===== src/rtl/present_ct_collector_if.sv =====
// ---------------------------------------------------------------------------
// present_ct_collector_if
//   Ciphertext delivery channel between the collector and its result sink.
//   ct_data  : 64-bit ciphertext {high, low} at the head of the buffer
//   ct_valid : a word is available
//   ct_ready : sink accepts ct_data when ct_valid & ct_ready
//   master   : producer side (collector)
//   slave    : consumer side (sink)
// ---------------------------------------------------------------------------
interface present_ct_collector_if;
    logic [63:0] ct_data;
    logic        ct_valid;
    logic        ct_ready;

    modport master (
        output ct_data,
        output ct_valid,
        input  ct_ready
    );

    modport slave (
        input  ct_data,
        input  ct_valid,
        output ct_ready
    );
endinterface


===== src/rtl/present_ct_collector.sv =====
// ---------------------------------------------------------------------------
// present_ct_collector
//   Reassembles the PRESENT core's 64-bit ciphertext from two 32-bit halves
//   on dout (high half qualified by done1, low half by done2), buffers whole
//   words in a small FIFO and offers them to a sink over valid/ready.
//
//   Parameters : DEPTH (FIFO entries, power of two, >= 2), CNT_W (word counter)
//   clk        : system clock, rising edge
//   rst        : asynchronous active-low reset
//   dout       : ciphertext half from the core
//   done1/2    : level strobes for the high / low half
//   ct_if      : master side of the ciphertext channel (data/valid/ready)
//   full       : FIFO holds DEPTH words
//   ovf_err    : sticky, a word was dropped because the FIFO was full
//   seq_err    : sticky, a low half arrived with no pending high half
//   word_cnt   : words accepted into the FIFO, wraps
// ---------------------------------------------------------------------------
module present_ct_collector #(
    parameter int unsigned DEPTH = 4,
    parameter int unsigned CNT_W = 8
) (
    input  logic                   clk,
    input  logic                   rst,
    input  logic [31:0]            dout,
    input  logic                   done1,
    input  logic                   done2,
    present_ct_collector_if.master ct_if,
    output logic                   full,
    output logic                   ovf_err,
    output logic                   seq_err,
    output logic [CNT_W-1:0]       word_cnt
);

    localparam int unsigned AW = $clog2(DEPTH);
    localparam int unsigned PW = AW + 1;

    localparam logic [0:0] ST_IDLE    = 1'b0;
    localparam logic [0:0] ST_HAVE_HI = 1'b1;

    logic [0:0]       state_q, state_d;
    logic [31:0]      hi_q, hi_d;
    logic             done1_q, done2_q;
    logic             seq_err_q, seq_err_d;
    logic             ovf_err_q, ovf_err_d;
    logic [CNT_W-1:0] cnt_q, cnt_d;
    logic [PW-1:0]    wr_q, wr_d;
    logic [PW-1:0]    rd_q, rd_d;
    logic [63:0]      mem_q [DEPTH];
    logic [63:0]      mem_d [DEPTH];

    logic             rise1, rise2;
    logic             push_req, push_ok, pop;
    logic             empty, full_w;
    logic [63:0]      push_word;

    assign rise1 = done1 & ~done1_q;
    assign rise2 = done2 & ~done2_q;

    assign empty  = (wr_q == rd_q);
    assign full_w = (wr_q[AW] != rd_q[AW]) && (wr_q[AW-1:0] == rd_q[AW-1:0]);
    assign pop    = ~empty & ct_if.ct_ready;

    // Assembly FSM. In HAVE_HI a simultaneous rise1/rise2 pushes with the old
    // high half and then latches the new one, so rise1 only decides the next
    // state after the push has been formed.
    always_comb begin
        state_d   = state_q;
        hi_d      = hi_q;
        seq_err_d = seq_err_q;
        push_req  = 1'b0;
        push_word = {hi_q, dout};
        case (state_q)
            ST_IDLE: begin
                if (rise2) begin
                    seq_err_d = 1'b1;
                end
                if (rise1) begin
                    hi_d    = dout;
                    state_d = ST_HAVE_HI;
                end
            end
            default: begin
                if (rise2) begin
                    push_req = 1'b1;
                    state_d  = ST_IDLE;
                end
                if (rise1) begin
                    hi_d    = dout;
                    state_d = ST_HAVE_HI;
                end
            end
        endcase
    end

    // A pop in the same cycle frees a slot, so a full FIFO still accepts.
    always_comb begin
        push_ok   = push_req & (~full_w | pop);
        wr_d      = wr_q;
        rd_d      = rd_q;
        cnt_d     = cnt_q;
        ovf_err_d = ovf_err_q;
        mem_d     = mem_q;
        if (push_ok) begin
            mem_d[wr_q[AW-1:0]] = push_word;
            wr_d  = wr_q + PW'(1);
            cnt_d = cnt_q + CNT_W'(1);
        end else if (push_req) begin
            ovf_err_d = 1'b1;
        end
        if (pop) begin
            rd_d = rd_q + PW'(1);
        end
    end

    always_ff @(posedge clk or negedge rst) begin
        if (!rst) begin
            state_q   <= ST_IDLE;
            hi_q      <= '0;
            done1_q   <= 1'b0;
            done2_q   <= 1'b0;
            seq_err_q <= 1'b0;
            ovf_err_q <= 1'b0;
            cnt_q     <= '0;
            wr_q      <= '0;
            rd_q      <= '0;
            for (int unsigned i = 0; i < DEPTH; i++) begin
                mem_q[i] <= '0;
            end
        end else begin
            state_q   <= state_d;
            hi_q      <= hi_d;
            done1_q   <= done1;
            done2_q   <= done2;
            seq_err_q <= seq_err_d;
            ovf_err_q <= ovf_err_d;
            cnt_q     <= cnt_d;
            wr_q      <= wr_d;
            rd_q      <= rd_d;
            for (int unsigned i = 0; i < DEPTH; i++) begin
                mem_q[i] <= mem_d[i];
            end
        end
    end

    assign ct_if.ct_data  = mem_q[rd_q[AW-1:0]];
    assign ct_if.ct_valid = ~empty;
    assign full           = full_w;
    assign ovf_err        = ovf_err_q;
    assign seq_err        = seq_err_q;
    assign word_cnt       = cnt_q;

endmodule


===== src/flat_wrapper.sv =====
// flat-port wrapper written by rule: the top's interface ports become plain ports
module present_ct_collector_flat 
#(
    parameter int unsigned DEPTH = 4,
    parameter int unsigned CNT_W = 8
)
  (clk, rst, dout, done1, done2, full, ovf_err, seq_err, word_cnt, ct_if_ct_data, ct_if_ct_valid, ct_if_ct_ready);
  present_ct_collector_if ct_if_i ();
  input  logic clk;
  input  logic rst;
  input  logic [31:0] dout;
  input  logic done1;
  input  logic done2;
  output logic full;
  output logic ovf_err;
  output logic seq_err;
  output logic [CNT_W-1:0] word_cnt;
  output wire logic [$bits(ct_if_i.ct_data)-1:0] ct_if_ct_data;
  output wire logic [$bits(ct_if_i.ct_valid)-1:0] ct_if_ct_valid;
  input wire logic [$bits(ct_if_i.ct_ready)-1:0] ct_if_ct_ready;
  assign ct_if_ct_data = ct_if_i.ct_data;
  assign ct_if_ct_valid = ct_if_i.ct_valid;
  assign ct_if_i.ct_ready = ct_if_ct_ready;
  present_ct_collector #(.DEPTH(DEPTH), .CNT_W(CNT_W)) u_core (.clk(clk), .rst(rst), .dout(dout), .done1(done1), .done2(done2), .ct_if(ct_if_i), .full(full), .ovf_err(ovf_err), .seq_err(seq_err), .word_cnt(word_cnt));
endmodule

===== config.mk =====
export PLATFORM = asap7
export DESIGN_NAME = present_ct_collector_flat
export DESIGN_NICKNAME = d
export VERILOG_FILES = /design/src/rtl/present_ct_collector_if.sv /design/src/rtl/present_ct_collector.sv /design/src/flat_wrapper.sv
export SDC_FILE = /design/constraint.sdc
export NUM_CORES = 1
export LEC_CHECK = 0
export ABC_AREA = 1
export BUFFER_PORTS_ARGS = -buffer_cell BUFx2_ASAP7_75t_R
export CAP_MARGIN = 20
export CORE_ASPECT_RATIO = 1.75
export CORE_UTILIZATION = 40
export CORNER = BC
export DETAILED_ROUTE_END_ITERATION = 16
export PLACE_DENSITY_LB_ADDON = 0.08
export SLEW_MARGIN = 20
export SYNTH_ARGS = -nofsm -noshare
export SYNTH_HDL_FRONTEND = slang
export SYNTH_SLANG_ARGS = --single-unit

===== constraint.sdc =====
# times in ps, capacitances in fF
create_clock -name clk -period 220 [get_ports clk]
set_input_delay 11 -clock clk [delete_from_list [all_inputs] [get_ports clk]]
set_output_delay 11 -clock clk [all_outputs]
set_load 5 [all_outputs]

===== asap7_excerpts/config.mk =====
# Excerpt of asap7/config.mk
# A value set with ?= is a default, which the design's own settings replace.
export DONT_USE_CELLS          = *x1p*_ASAP7* *xp*_ASAP7*
export DONT_USE_CELLS          += SDF* ICG*
export IO_PLACER_H             ?= M4
export IO_PLACER_V             ?= M5
export MIN_ROUTING_LAYER       ?= M2
export MIN_CLK_ROUTING_LAYER   ?= M4
export MAX_ROUTING_LAYER       ?= M7

===== asap7_excerpts/tech.lef =====
# Excerpt of asap7/lef/asap7_tech_1x_201209.lef
LAYER M1
  TYPE ROUTING ;
  DIRECTION VERTICAL ;
  PITCH 0.036 ;
  WIDTH 0.018 ;
END M1
LAYER M2
  TYPE ROUTING ;
  DIRECTION HORIZONTAL ;
  WIDTH 0.018 ;
  PITCH 0.045 0.036 ;
END M2
LAYER M3
  TYPE ROUTING ;
  DIRECTION VERTICAL ;
  PITCH 0.036 ;
  WIDTH 0.018 ;
END M3
LAYER M4
  TYPE ROUTING ;
  DIRECTION HORIZONTAL ;
  PITCH 0.048 ;
  WIDTH 0.024 ;
END M4
LAYER M5
  TYPE ROUTING ;
  DIRECTION VERTICAL ;
  PITCH 0.048 ;
  WIDTH 0.024 ;
END M5
LAYER M6
  TYPE ROUTING ;
  DIRECTION HORIZONTAL ;
  PITCH 0.064 ;
  WIDTH 0.032 ;
END M6
LAYER M7
  TYPE ROUTING ;
  DIRECTION VERTICAL ;
  PITCH 0.064 ;
  WIDTH 0.032 ;
  TYPE ROUTING ;
  DIRECTION VERTICAL ;
END M7
# Excerpt of asap7/lef/asap7sc7p5t_28_R_1x_220121a.lef
SITE asap7sc7p5t
  CLASS CORE ;
  SIZE 0.054 BY 0.270 ;
END asap7sc7p5t

===== asap7_excerpts/setRC.tcl =====
# Excerpt of asap7/setRC.tcl
# kohm/um and fF/um, for estimates until the routed wires are extracted.
set_layer_rc -layer M2 -resistance 4.62311E-02 -capacitance 1.84542E-01
set_layer_rc -layer M3 -resistance 3.63251E-02 -capacitance 1.53955E-01
set_layer_rc -layer M4 -resistance 2.03083E-02 -capacitance 1.89434E-01
set_layer_rc -layer M5 -resistance 1.93005E-02 -capacitance 1.71593E-01
set_layer_rc -layer M6 -resistance 1.18619E-02 -capacitance 1.76146E-01
set_layer_rc -layer M7 -resistance 1.25311E-02 -capacitance 1.47030E-01
set_wire_rc -signal -resistance 3.23151E-02 -capacitance 1.73323E-01
set_wire_rc -clock -resistance 5.13971E-02 -capacitance 1.44549E-01

===== asap7_excerpts/cells.lib =====
/* Parts of the Liberty data used for synthesis and timing (excerpt, values as in the source).
   Cells: for some kinds of gate, the type with the most instances after synthesis of run 1. It also
   covers part of the worst setup path after synthesis of run 1. Delay tables are given for some
   arcs of that path, cut to the rows and columns near its slews and loads. All files have the units
   and conditions of the first. Other cells, attributes and tables are omitted. */
/* asap7/lib/NLDM/asap7sc7p5t_AO_RVT_FF_nldm_211120.lib.gz */
library (asap7sc7p5t_AO_RVT_FF_nldm_211120) {
  delay_model : table_lookup;
  capacitive_load_unit (1,ff);
  leakage_power_unit : "1pW";
  time_unit : "1ps";
  voltage_unit : "1V";
  nom_temperature : 0;
  nom_voltage : 0.77;
  operating_conditions (PVT_0P77V_0C) {
    process : 1;
    temperature : 0;
    voltage : 0.77;
  }
  lu_table_template (delay_template_7x7_x1) {
    variable_1 : input_net_transition;
    variable_2 : total_output_net_capacitance;
  }
  cell (AOI21x1_ASAP7_75t_R) {
    area : 0.11664;
    pin (Y) {
      direction : output;
      function : "(!A1 * !B) + (!A2 * !B)";
      timing () {
        related_pin : "A2";
        timing_sense : negative_unate;
        timing_type : combinational;
        cell_rise (delay_template_7x7_x1) {
          index_1 ("10, 20, 40, 80");
          index_2 ("0.72, 1.44");
          values ( \
            "8.77546, 10.6628", \
            "10.5845, 12.7651", \
            "13.1869, 15.8286", \
            "17.0023, 20.3459" \
          );
        }
      }
    }
    pin (A1) {
      direction : input;
      capacitance : 1.23979;
    }
    pin (A2) {
      direction : input;
      capacitance : 1.08977;
    }
    pin (B) {
      direction : input;
      capacitance : 1.24162;
    }
  }
}
/* asap7/lib/NLDM/asap7sc7p5t_INVBUF_RVT_FF_nldm_220122.lib.gz */
library (asap7sc7p5t_INVBUF_RVT_FF_nldm_211120) {
  lu_table_template (delay_template_7x7_x1) {
    variable_1 : input_net_transition;
    variable_2 : total_output_net_capacitance;
  }
  cell (BUFx6f_ASAP7_75t_R) {
    area : 0.1458;
    pin (Y) {
      direction : output;
      function : "A";
      timing () {
        related_pin : "A";
        timing_sense : positive_unate;
        timing_type : combinational;
        cell_rise (delay_template_7x7_x1) {
          index_1 ("5, 10, 20");
          index_2 ("2.88, 5.76, 11.52, 23.04");
          values ( \
            "11.1796, 12.8783, 15.8158, 21.211", \
            "12.7552, 14.4453, 17.3573, 22.7503", \
            "15.2904, 17.0001, 19.9247, 25.3504" \
          );
        }
      }
    }
    pin (A) {
      direction : input;
      capacitance : 1.33316;
    }
  }
  cell (INVx1_ASAP7_75t_R) {
    area : 0.04374;
    leakage_power () {
      value : 32.6162;
    }
    pin (Y) {
      direction : output;
      function : "!A";
    }
    pin (A) {
      direction : input;
      capacitance : 0.683716;
    }
  }
}
/* asap7/lib/NLDM/asap7sc7p5t_SIMPLE_RVT_FF_nldm_211120.lib.gz */
library (asap7sc7p5t_SIMPLE_RVT_FF_nldm_250407) {
  lu_table_template (delay_template_7x7) {
    variable_1 : input_net_transition;
    variable_2 : total_output_net_capacitance;
  }
  cell (NAND2x1_ASAP7_75t_R) {
    area : 0.08748;
    cell_leakage_power : 73.0228;
    leakage_power () {
      value : 73.0228;
    }
    pin (Y) {
      direction : output;
      function : "(!A) + (!B)";
    }
    pin (A) {
      direction : input;
      capacitance : 1.07898;
    }
    pin (B) {
      direction : input;
      capacitance : 1.08055;
    }
  }
  cell (NAND3x1_ASAP7_75t_R) {
    area : 0.16038;
    pin (Y) {
      direction : output;
      function : "(!A) + (!B) + (!C)";
      timing () {
        related_pin : "A";
        timing_sense : negative_unate;
        timing_type : combinational;
        cell_fall (delay_template_7x7) {
          index_1 ("10, 20");
          index_2 ("0.72, 1.44");
          values ( \
            "6.50091, 8.26124", \
            "7.79301, 10.0802" \
          );
        }
      }
    }
    pin (A) {
      direction : input;
      capacitance : 1.42068;
    }
    pin (B) {
      direction : input;
      capacitance : 1.38196;
    }
    pin (C) {
      direction : input;
      capacitance : 1.33341;
    }
  }
  cell (NOR3x2_ASAP7_75t_R) {
    area : 0.2916;
    pin (Y) {
      direction : output;
      function : "(!A * !B * !C)";
      timing () {
        related_pin : "C";
        timing_sense : negative_unate;
        timing_type : combinational;
        cell_fall (delay_template_7x7) {
          index_1 ("5, 10, 20, 40");
          index_2 ("5.76, 11.52, 23.04");
          values ( \
            "15.128, 22.1304, 35.822", \
            "16.6526, 23.6663, 37.3771", \
            "19.7973, 26.8468, 40.5748", \
            "25.5269, 33.2368, 47.0577" \
          );
        }
      }
    }
    pin (A) {
      direction : input;
      capacitance : 2.90047;
    }
    pin (B) {
      direction : input;
      capacitance : 2.83544;
    }
    pin (C) {
      direction : input;
      capacitance : 2.63188;
    }
  }
  cell (XOR2x2_ASAP7_75t_R) {
    area : 0.16038;
    pin (Y) {
      direction : output;
      function : "(A * !B) + (!A * B)";
      timing () {
        related_pin : "A";
        timing_sense : non_unate;
        timing_type : combinational;
        cell_rise (delay_template_7x7) {
          index_1 ("20, 40");
          index_2 ("2.88, 5.76, 11.52");
          values ( \
            "30.1879, 34.6614, 42.7134", \
            "34.001, 38.463, 46.5056" \
          );
        }
      }
    }
    pin (A) {
      direction : input;
      capacitance : 0.995826;
    }
    pin (B) {
      direction : input;
      capacitance : 1.08174;
    }
  }
}
/* asap7/lib/NLDM/asap7sc7p5t_SEQ_RVT_FF_nldm_220123.lib */
library (asap7sc7p5t_SEQ_RVT_FF_nldm_220123) {
  cell (DFFASRHQNx1_ASAP7_75t_R) {
    area : 0.37908;
    leakage_power () {
      value : 190.671;
    }
    pin (QN) {
      direction : output;
      function : "IQN";
    }
    pin (CLK) {
      direction : input;
      capacitance : 0.503152;
    }
    pin (D) {
      direction : input;
      capacitance : 0.623429;
    }
    pin (RESETN) {
      direction : input;
      capacitance : 0.802909;
    }
    pin (SETN) {
      direction : input;
      capacitance : 1.16446;
    }
    ff (IQN,IQNN) {
      clear : "!SETN";
      clocked_on : "CLK";
      next_state : "!D";
      preset : "!RESETN";
    }
  }
}

After elaboration in Yosys (flattened, before gate mapping)
Index checks and enable logic that the tools add are counted.
{ "word_totals": {"regBits": 307, "input_bits": 37, "word_cells": 51, "out_inout_bits": 76} }
{ "op_classes": {"n_addsub": 3, "mux": 12, "n_reduce_logical": 4, "n_lt_le_gt_ge": 3, "bitwise_logic": 13, "n_eq_ne": 3} }
{ "op_table": {"columns": ["cell", "count"], "rows": [
  ["$bwmux 256", 1],
  ["$mux 64", 3],
  ["$bmux 64 s2", 1],
  ["$demux 64 s2", 1],
  ["$add 8x1->8 const B", 1],
  ["$add 3x1->3 const B", 2],
  ["$ge 3x3->1 const B", 2],
  ["$mux 1", 6],
  ["$not 1->1", 6],
  ["$not 2->3", 2],
  ["$and 1x1->1", 4],
  ["$reduce_and 2->1", 2],
  ["$eq 3x3->1", 1],
  ["$lt 3x1->1 const B", 1],
  ["$eq 2x2->1", 1],
  ["$logic_and 1x1->1", 2],
  ["$ne 1x1->1", 1],
  ["$or 1x1->1", 1]
]} }

Longest topological paths before layout
Gate-level depths: netlist of run 1.
{ "depth": {"word_depth": 7, "depth_mapped": 10, "depth_no_buf": 6} }

Worst setup path after synthesis of run 1
Ideal clock, no wire load.
{ "synth_path": {"kind": "register to register", "start": "reg u_core.wr_q[0]", "end": "reg u_core.mem_q[10] (netlist name)", "path_slack_ps": 11.8, "period_less_slack_ps": 208.2, "path_stages_with_launch": 9, "setup_ps": 15.0, "path_buffers": 3, "required_time_ps": 205.0, "t_arrival_ps": 193.2, "cell_sequence": "DFFASRHQNx1 XOR2x2 NOR3x2 AOI21x1 BUFx6f BUFx4f BUFx6f NAND3x1 NAND2x1"} }
{ "synth_between": {"word_cells_on_any_way": 15, "cone_classes": "order compare (2); eq/ne (2); mux (3); bitwise (6); reduce/logical (2)"} }
{ "synth_rtl": {"columns": ["item", "line", "text"], "rows": [
  ["from (decl)", "present_ct_collector.sv:46", "logic [PW-1:0] wr_q, wr_d;"],
  ["from (signal assigned)", "present_ct_collector.sv:137", "wr_q <= wr_d;"],
  ["$eq 2x2->1", "present_ct_collector.sv:60", "assign full_w = (wr_q[AW] != rd_q[AW]) && (wr_q[AW-1:0] == rd_q[AW-1:0]);"],
  ["$logic_and 1x1->1", "present_ct_collector.sv:60", null],
  ["named net full", "flat_wrapper.sv:14", "output logic full;"],
  ["$not 1->1", "present_ct_collector.sv:97", "push_ok = push_req & (~full_w | pop);"],
  ["$or 1x1->1", "present_ct_collector.sv:97", null],
  ["$and 1x1->1", "present_ct_collector.sv:97", null],
  ["to (signal, indexed assignment)", "present_ct_collector.sv:140", "mem_q[i] <= mem_d[i];"],
  ["to (decl)", "present_ct_collector.sv:48", "logic [63:0] mem_q [DEPTH];"]
]} }
The timed path passes the listed nets, and every way through them passes these cells.
A chain may end at the register's enable or synchronous reset.

Worst setup path in the final report of run 1
{ "layout_path": {"start": "reg u_core.wr_q[1]", "end": "reg u_core.mem_q[219] (netlist name)"} }
{ "layout_between": {"elab_chain_len": 6, "word_cells_on_any_way": 15, "cone_classes": "order compare (2); eq/ne (2); mux (3); bitwise (6); reduce/logical (2)"} }
{ "layout_lines": {"columns": ["item", "line", "text"], "rows": [
  ["$not 2->3 (not written as such)", "present_ct_collector.sv:104", "mem_d[wr_q[AW-1:0]] = push_word;"],
  ["$ge 3x3->1 (not written as such) / $lt 3x1->1 (equally long branches)", "present_ct_collector.sv:104", null],
  ["$logic_and 1x1->1 (not written as such)", "present_ct_collector.sv:104", null],
  ["$mux 64 (not written as such)", "present_ct_collector.sv:104", null],
  ["$demux 64 s2", "present_ct_collector.sv:104", null],
  ["$bwmux 256", "present_ct_collector.sv:104", null]
]} }
Parallel ways exist; a longest one is shown, timed or not.

Use of the excerpt's cells after synthesis of run 1
{ "synth_cells_by_type": {"columns": ["lib_cell", "count", "total_area_um2"], "rows": [
  ["INVx1", 312, 13.647],
  ["DFFASRHQNx1", 307, 116.378],
  ["NAND2x1", 267, 23.357],
  ["NAND3x1", 257, 41.218],
  ["BUFx6f", 21, 3.062],
  ["XOR2x2", 9, 1.443],
  ["AOI21x1", 6, 0.700],
  ["NOR3x2", 1, 0.292],
  ["other types (14)", 777, 81.123],
  ["all cells", 1957, 281.219]
]} }

Worst setup path after synthesis of run 1, arc by arc
Ideal clock, no wire load.
{ "synth_path_start": {"kind": "register to register", "launch_clk_at_ps": 0.0} }
{ "synth_arcs": {"columns": ["lib_cell", "pins", "edges", "in_slew_ps", "load_cap_fF", "cell_delay_ps", "t_out_ps"], "rows": [
  ["DFFASRHQNx1", "CLK->QN", "rise->fall", 0.0, 4.41, 50.3, 50.3],
  ["XOR2x2", "A->Y", "fall->rise", 34.1, 4.75, 35.8, 86.1],
  ["NOR3x2", "C->Y", "rise->fall", 18.9, 6.09, 19.8, 106.0],
  ["AOI21x1", "A2->Y", "fall->rise", 25.5, 1.33, 13.3, 119.2],
  ["BUFx6f", "A->Y", "rise->rise", 16.1, 9.29, 17.8, 137.0],
  ["BUFx4f", "A->Y", "rise->rise", 12.8, 10.06, 20.0, 157.0],
  ["BUFx6f", "A->Y", "rise->rise", 18.2, 12.47, 19.9, 176.9],
  ["NAND3x1", "A->Y", "rise->fall", 16.1, 1.08, 8.3, 185.2],
  ["NAND2x1", "B->Y", "fall->rise", 12.0, 0.62, 8.0, 193.2]
]} }
{ "synth_capture": {"t_arrival_ps": 193.2, "required_time_ps": 205.0, "path_slack_ps": 11.8} }

==> results of run 1 <==
## registers in the layout, summed over array words and instances (netlist names)
name             count
u_core.mem_q       256
u_core.hi_q         32
u_core.word_cnt      8
u_core.rd_q          3
u_core.wr_q          3
u_core.done1_q       1
u_core.done2_q       1
u_core.ovf_err       1
u_core.seq_err       1
u_core.state_q       1
## cells by family after synthesis
group,share of synthesized area [%]
simple gates,26.8
other cells,0.0156
compound gates,19.2
flops,41.4
xor+xnor,0.627
buf+inv,12.0
## cell type report
cell class / count / area [sq um] / area share, %
clock inverters: 1 / 0.0875 / 0.0243
multi-input cells: 1151 / 138 / 38.5
clock buffers: 27 / 6.42 / 1.78
well taps: 258 / 7.52 / 2.09
repair buffers: 497 / 63.6 / 17.7
flip-flops and latches: 307 / 116 / 32.4
inverters: 312 / 13.8 / 3.83
tie cells: 307 / 13.4 / 3.74
## cells in the final DEF, fill, tap and decap left out, types with 2 or more instances in the layout
master,netlist,final
AOI21x1,6,6
NAND3x1,257,217
BUFx4f,1,9
NAND3x2,0,40
AO22x1,64,35
INVx3,0,4
NAND2x2,0,3
AO22x2,0,29
BUFx8,0,9
AO21x1,164,161
BUFx16f,0,17
XNOR2x2,2,2
BUFx3,16,124
TIEHIx1,1,307
AND2x2,10,9
BUFx4,2,3
NOR2x2,1,20
NOR2x1,107,88
DFFASRHQNx1,307,307
OAI21x1,262,262
AO21x2,0,3
BUFx12f,24,93
NAND2x1,267,264
XOR2x2,9,9
BUFx2,122,190
BUFx24,0,3
BUFx6f,21,74
INVx1,312,308
## worst paths after layout
check | start | endpoint | slack (ps)
hold reg to reg | u_core.state_q | u_core.seq_err | 43
max in group asynchronous | rst | u_core.mem_q[28] | 103
hold / removal | dout[13] | u_core.mem_q[141] | 5
setup reg to reg | u_core.wr_q[1] | u_core.mem_q[219] | -79
min in group asynchronous | rst | u_core.mem_q[209] | 10
setup / recovery | u_core.wr_q[1] | u_core.mem_q[219] | -79
## worst register-to-register path: cells and delay by family, from the launching register on
family | cells | stage delay [ps]
buffers and inverters | 2 | 48
DFF | 1 | 46
and+or+nand+nor | 3 | 199
## Yosys cell counts (9+ instances only)
cell / number
BUFx6f: 21
INVx1: 312
AO22x1: 64
NAND2x1: 267
NAND3x1: 257
DFFASRHQNx1: 307
AND2x2: 10
BUFx12f: 24
NOR2x1: 107
BUFx2: 122
OAI21x1: 262
BUFx3: 16
XOR2x2: 9
AO21x1: 164
## what timing repair did
| item | CTS | global route |
|---|---|---|
| gates resized for setup | 216 | 253 |
| pin swaps | 53 | 152 |
| hold buffers | 138 | 0 |
| cloned | 14 | 35 |
| endpoints found under the hold margin | 397 | 0 |
| setup buffers | 21 | 65 |
| setup endpoints to repair | 99 | 332 |
## per-layer routing
layer | vias to the layer above | global-route usage [%] | share of wire [%]
M7 | - | 0 | 0
M4 | 99 | 1.40 | 6.1
M6 | 0 | 0 | 0
M3 | 866 | 25.7 | 57
M2 | 11724 | 24.1 | 35
M1 | 7129 | - | -
M5 | 0 | 1.70 | 1.6
## report_power, final
group          internal (mW)  switching [mW]  total (mW)
Sequential              3.20           0.411        3.61
Clock                  0.801           0.767        1.57
Combinational           3.33            5.13        8.45
## per-stage QoR
stage | TNS (ps) | hold WS (ps) | total power, mW
floorplan | 0 | -5.90 | 9.35
global placement | 0 | 12.3 | 10.9
detailed placement | 0 | 11.7 | 10.9
CTS | -2916 | 0.306 | 13.2
global route | -10501 | 2.50 | 14.1
finish | -8278 | 5.43 | 13.6
==> results.cfg, run 1 <==
[job]
drv_cap = 0

[power]
p_leak_nw = 201
ir_worst_vdd_mv = 13.5
p_per_area_nw_per_um2 = 37900

[critical_path]
crit_arrival_ps = 359
slowest_delay_ps = 65
crit_cells = 5
cp-end-kind = flop
cpLargestDelayFamily = simple AND/OR/NAND/NOR gates
crit_type = flop to flop
critPathLaunchType = flop
cp_num_buf_inv = 2
reg2reg_depth = 5
crit_chain = BUFx3 -> AND2x2 -> BUFx24 -> NAND3x1 -> NAND2x1
required_ps = 280
crit_path_top_delay_cell = NAND3x1
crit_fanout = 52

[floorplanning]
start_util_pct = 40.4
row_count = 129
core_area_sq_um = 696
design.die.area_sq_um = 817
ios = 113
fp.dieH_um = 37.1
die_w_um = 22.0

[global_routing]
grt_max_degree = 57
grt_usage_pct = 11.0
grt_pass1_wl_um = 11100
gr-total-overflow = 0
grt_pass1_vias = 17861

[placement]
place_congestion = 0.554
io_buffers = 112
dp_cells = 2570
dpl.hpwl_um = 4880
dp_worst_setup_slack_ps = 1.86
place_area_sq_um = 306

[synth]
async_flop_share_pct = 100
ys.flop_type = DFFASRHQNx1
syn_area_per_cell_sq_um = 0.144
yosys.area.top_type = DFFASRHQNx1
yosys_warnings = 1
synth_seq_cells = 307
syn_area_sq_um = 281
synth_cells = 1957
yosys-top-cells-area = DFFASRHQNx1, NAND3x1, OAI21x1
synth-seq-area-share_pct = 41.4
yosys.area.top_type_share_pct = 41.4
synth.distinct_cells = 22

[sta]
worst_pin_slew_ps = 329
hold_viol = 0
period_needed_ps = 299
slew_violations = 7
setup_viol_count_final = 331
rsz0062_at_grt = yes
clock_skew_ps = 6.18
slew_headroom_pct = -2.67
period_share_pct = 136
fin_ws_ps = -78.8
fmaxAchievable_ghz = 3.35

[routing]
vias_per_cell = 6.93
wl_m3_um = 4450
routedLengthm2_um = 2760
vias = 19818
first_pass_iters = 4
postRouteAntennaNets = 0
postRouteWirelength_um = 7820
wl_m4_um = 479
post-route-drc-count = 0
wire_per_inst_um = 2.73
drt_iter0_drc = 371

[cts]
cts_max_path_buffers = 3
cts_tree = built
insertion_delay_ps = 68
cts_made_buffers = 17
clk_pin_slew_worst_paths_ps = 15
numClockSinks = 307
htree_levels = 1
cts_root_buf = BUFx8

[final_layout]
nFillCells = 3610
post-route-util_pct = 51.7
num_antenna_cells = 0
syn_to_final_growth_pct = 27.8
final_cells = 2860
drive_gt1_share_pct = 24.8
design_area_sq_um = 359
nets = 2630

[min_path]
worstHoldPathType = primary input to flop
holdPathStages = 6

[status]
violations = max-slew violations, negative setup slack
status = finished with violations
(Power assumes the default switching activity.)
==> run 2, diff against run 1 <==
--- a/config.mk
+++ b/config.mk
@@ -13,6 +13,7 @@
 export CORNER = BC
 export DETAILED_ROUTE_END_ITERATION = 16
 export PLACE_DENSITY_LB_ADDON = 0.08
+export SKIP_LAST_GASP = 1
 export SLEW_MARGIN = 20
 export SYNTH_ARGS = -nofsm -noshare
 export SYNTH_HDL_FRONTEND = slang
==> constraint.sdc (replaced) <==
# times in ps, capacitances in fF
create_clock -name clk -period 260 [get_ports clk]
set_input_delay 13 -clock clk [delete_from_list [all_inputs] [get_ports clk]]
set_output_delay 13 -clock clk [all_outputs]
set_load 5 [all_outputs]
==> run 2 against run 1 <==
  * The run ends with negative hold slack, negative setup slack unresolved
  * Utilization is 4.3 points lower
  * Clock skew hardly changed
  * Total power is 19% lower
  * Highest routed layer unchanged
==> results.cfg, run 2 (synthesis results as in run 1) <==
[critical_path]
r2r_setup_slack_ps = -3
crit_arrival_ps = 277
timing.rr.end = u_core.mem_q[212]
crit_path_end = ct_if_ct_data[24]
critPathLaunchType = flop
crit_start = u_core.rd_q[0]
required_ps = 247
reg2reg_depth = 5
crit_fanout = 32
cp-end-kind = output port
crit_type = flop to output port
rr_startpoint = u_core.wr_q[1]

[power]
ir_worst_vdd_mv = 10.3
pwr-share-seq_pct = 27.9
totalPowerFinal_mw = 11.0
clkPwrFrac_pct = 12.3
p_per_area_nw_per_um2 = 33300
p_leak_nw = 160
combPwrFrac_pct = 59.8
swShare_pct = 47.1
p_sw_mw = 5.18
cellInternalPower_mw = 5.80

[placement]
place_area_sq_um = 302
dpl.hpwl_um = 4720
io_buffers = 112
dp_worst_setup_slack_ps = 22.4
place_congestion = 0.555
dp_cells = 2539

[cts]
cts_root_buf = BUFx8
insertion_delay_ps = 69
clk_pin_slew_worst_paths_ps = 17
cts_tree = built
cts_made_buffers = 17
cts_max_path_buffers = 3
numClockSinks = 307
htree_levels = 1

[global_routing]
grt_pass1_vias = 17565
grt_pass1_wl_um = 10800
grt_usage_pct = 10.6
gr-total-overflow = 0
grt_max_degree = 79

[routing]
wire_per_inst_um = 2.69
first_pass_iters = 4
drt_iter0_drc = 299
postRouteWirelength_um = 7430
vias = 19533
vias_per_cell = 7.07
postRouteAntennaNets = 0
post-route-drc-count = 0

[sta]
fmaxAchievable_ghz = 3.45
clock_skew_ps = 6.19
setup_viol_count_final = 71
timing.hold.ws_ps = -5.85
hold_viol = 5
slew_headroom_pct = 23.2
rsz0062_at_grt = yes
period_share_pct = 112
slew_violations = 0
fin_ws_ps = -30.2
period_needed_ps = 290
worst_pin_slew_ps = 246

[final_layout]
drive_gt1_share_pct = 20.5
final_cells = 2763
syn_to_final_growth_pct = 17.3
num_antenna_cells = 0
nets = 2532
largest-register = u_core.mem_q
largest_reg_flops = 256
design_area_sq_um = 330
final_cell_mix = INVx1, DFFASRHQNx1, TIEHIx1, NAND2x1, OAI21x1

[job]
drv_cap = 0

[floorplanning]
fp.dieH_um = 37.1
die_w_um = 22.0
ios = 113
row_count = 129
start_util_pct = 40.4
core_area_sq_um = 696
design.die.area_sq_um = 817

[status]
status = finished with violations
violations = negative hold slack, negative setup slack

[min_path]
worstHoldPathType = primary input to async pin
-- run 2: cell type report --
| class | count | area [sq um] |
|---|---|---|
| fillers | 3747 | 366 |
| clock inverters | 4 | 0.423 |
| repair buffers | 398 | 38.3 |
| well taps | 258 | 7.52 |
| tie cells | 307 | 13.4 |
| clock buffers | 25 | 6.33 |
| multi-input cells | 1152 | 134 |
| inverters | 312 | 13.8 |
| flip-flops and latches | 307 | 116 |
-- run 2: power by group through the flow --
stage | clock network [mW] | registers [mW] | logic, mW
finish | 1.35 | 3.06 | 6.57
global route | 1.41 | 3.10 | 6.85
CTS | 1.37 | 3.04 | 6.31
detailed placement | 0 | 3.09 | 5.99
global placement | 0 | 3.08 | 5.97
floorplan | 0 | 3.04 | 4.88
-- run 2: layer usage --
metal | wire [um] | up-vias | share of wire, % | global-route usage (%)
M4 | 476 | 93 | 6.4 | 1.55
M2 | 2730 | 11597 | 37 | 23.6
M1 | - | 6968 | - | -
M6 | 0 | 0 | 0 | 0
M5 | 117 | 0 | 1.6 | 1.49
M7 | 0 | - | 0 | 0
M3 | 4100 | 875 | 55 | 24.5
-- run 2: metrics by stage --
step	util, %	hold slack [ps]	setup TNS, ps
after global routing	47.4	0.779	-1495
after global placement	43.4	14.9	0
final	47.4	-5.85	-1007
after detailed placement	43.4	15.1	0
after CTS	46.3	0.106	-271
after floorplan	-	-3.90	0
-- run 2: how the worst min path moves through the flow --
stage           from               end  slack, ps
5_1_grt        done1    u_core.done1_q        0.8
3_5_place_dp   done2    u_core.done2_q         15
2_1_floorplan    rst    u_core.done1_q         -4
6_report         rst  u_core.mem_q[33]         -6
4_1_cts          rst  u_core.mem_q[79]        0.1
3_3_place_gp   done2    u_core.done2_q         15
-- run 2: critical path: stages (launching register included) --
cell         delay, ps
DFFASRHQNx1         51
BUFx6f              21
NOR2x2              18
BUFx12f             19
AO22x1              31
AO21x2              21
BUFx3               19
-- run 2: repair_timing --
| action | in CTS | in global routing |
|---|---|---|
| gates resized for setup | 64 | 91 |
| hold buffers | 146 | 1 |
| setup buffers | 8 | 29 |
| pin swaps | 12 | 45 |
| setup endpoints to repair | 64 | 171 |
| hold endpoints to repair | 318 | 4 |
| gates cloned | 3 | 10 |
==> run 3, diff against run 2 <==
--- a/config.mk
+++ b/config.mk
@@ -12,7 +12,6 @@
 export CORE_UTILIZATION = 40
 export CORNER = BC
 export DETAILED_ROUTE_END_ITERATION = 16
-export PLACE_DENSITY_LB_ADDON = 0.08
 export SKIP_LAST_GASP = 1
 export SLEW_MARGIN = 20
 export SYNTH_ARGS = -nofsm -noshare
==> run 3 against run 2 <==
  * The flow still finishes with violations (negative hold slack, negative setup slack)
  * Final area down 0.59%
  * Via count rose by 1.2%
  * Global-route usage decreased by 0.18 points
  * Critical endpoint is now ct_if_ct_data[45]
  * Highest routed layer unchanged
==> results.cfg, run 3 (synthesis results as in run 1) <==
[status]
status = finished with violations
violations = negative hold slack, negative setup slack

[sta]
fmaxAchievable_ghz = 3.41
setup_viol_count_final = 64
clock_skew_ps = 7.46
slew_violations = 0
fin_tns_setup_ps = -963
rsz0062_at_grt = yes
period_needed_ps = 293
hold_viol = 1
timing.hold.ws_ps = -1.28
slew_headroom_pct = 32.2
period_share_pct = 113
worst_pin_slew_ps = 217
fin_ws_ps = -33.3

[critical_path]
crit_path_top_delay_cell = DFFASRHQNx1
r2r_setup_slack_ps = 0.4
crit_cells = 7
critPathLaunchType = flop
crit_arrival_ps = 280
reg2reg_depth = 9
required_ps = 247
cp_num_buf_inv = 4
slowest_delay_ps = 47
crit_type = flop to output port
cp-end-kind = output port
crit_fanout = 22
crit_chain = BUFx10 -> BUFx3 -> BUFx16f -> NOR2x1 -> AO21x1 -> AO21x1 -> BUFx3
cpLargestDelayFamily = buffers and inverters

[placement]
place_congestion = 0.568
dp_cells = 2543
dpl.hpwl_um = 4680
io_buffers = 112

[global_routing]
grt_usage_pct = 10.4
grt_max_degree = 66
grt_pass1_vias = 17906
globalRoutem2Util_pct = 23.0
gr-total-overflow = 0
grt_pass1_wl_um = 10700
grt_busiest_layer = M3
use_m3_pct = 24.5
grt_util_m4_pct = 1.14

[floorplanning]
die_w_um = 22.0
core_area_sq_um = 696
start_util_pct = 40.4
fp.dieH_um = 37.1
row_count = 129
design.die.area_sq_um = 817
ios = 113

[routing]
drt_iter0_drc = 356
wire_per_inst_um = 2.69
post-route-drc-count = 0
vias = 19770
postRouteWirelength_um = 7400
postRouteAntennaNets = 0
first_pass_iters = 4
vias_per_cell = 7.18

[cts]
numClockSinks = 307
cts_max_path_buffers = 3
cts_root_buf = BUFx8
htree_levels = 1
cts_made_buffers = 16
cts_tree = built
insertion_delay_ps = 69
clk_pin_slew_worst_paths_ps = 16

[final_layout]
post-route-util_pct = 47.1
largest-register = u_core.mem_q
syn_to_final_growth_pct = 16.6
drive_gt1_share_pct = 20.2
nFillCells = 3473
largest_reg_flops = 256
num_antenna_cells = 0
final_cells = 2754
final_cell_mix = INVx1, DFFASRHQNx1, TIEHIx1, NAND2x1, OAI21x1
multi_input_area_sq_um = 133
final-seq-area_sq_um = 116
nets = 2523

[power]
p_per_area_nw_per_um2 = 33500
p_leak_nw = 158
ir_worst_vdd_mv = 10.3

[job]
drv_cap = 0

[min_path]
worstHoldPathType = primary input to async pin
==> run 3: cell count changes in the layout (fill, tap and decap cells not counted), sizes merged <==
| cell | previous run | this run |
|---|---|---|
| BUF | 423 | 416 |
| AND2 | 11 | 10 |
| INV | 316 | 315 |
==> run 3: worst reg2reg max path, delay by kind of cell, from the launching register on <==
family | cells | stage delay [ps]
xor gates and xnor gates | 1 | 30
buffers and inverters | 4 | 104
and+or+nand+nor | 3 | 35
AOI/OAI and AO/OA | 1 | 23
DFF | 1 | 48
==> run 3: power breakdown <==
group	total, mW	switching [mW]	internal (mW)
Clock	1.31	0.648	0.667
Combinational	6.61	4.16	2.45
Sequential	3.06	0.365	2.70
Total	11.0	5.17	5.82
==> run 3: per-layer routing <==
metal,vias to the layer above,share of wire (%),wire length [um]
M4,93,7.8,578
M5,0,1.6,120
M2,11615,34,2500
M6,0,0,0
M1,6949,-,-
M7,-,0,0
M3,1113,57,4210
==> run 3: final timing paths <==
path / startpoint / end
worst max register to register: u_core.rd_q[1] / u_core.mem_q[25]
max in group asynchronous: rst / u_core.mem_q[131]
worst min-delay path: rst / u_core.mem_q[1]
min in group clk: dout[16] / u_core.mem_q[144]
worst max-delay path: u_core.rd_q[0] / ct_if_ct_data[45]
worst min register to register: u_core.mem_q[52] / u_core.mem_q[52]
==> run 3: final cells by class <==
type | count | share of cell area, %
inverter | 312 | 4.18
multi-input combinational | 1151 | 40.6
clock inverter | 3 | 0.0845
clock buffer | 25 | 1.89
tie | 307 | 4.10
tap | 258 | 2.29
sequential | 307 | 35.5
timing repair buffer | 391 | 11.4
==> run 3: through the flow <==
| step | power (mW) | setup slack [ps] | area [sq um] |
|---|---|---|---|
| 2_1_floorplan | 7.91 | 51.8 | 295 |
| 3_3_place_gp | 9.02 | 21.9 | 302 |
| 3_5_place_dp | 9.06 | 19.4 | 302 |
| 4_1_cts | 10.7 | -8.62 | 322 |
| 5_1_grt | 11.3 | -38.8 | 328 |
| 6_report | 11.0 | -33.3 | 328 |
==> run 3: what timing repair did <==
action / in CTS / in global routing
hold buffers: 144 / 1
gates resized for setup: 83 / 97
endpoints found under the setup margin: 64 / 191
setup buffers: 10 / 18
cloned: 2 / 8
pin swaps: 5 / 15
hold endpoints to repair: 445 / 1
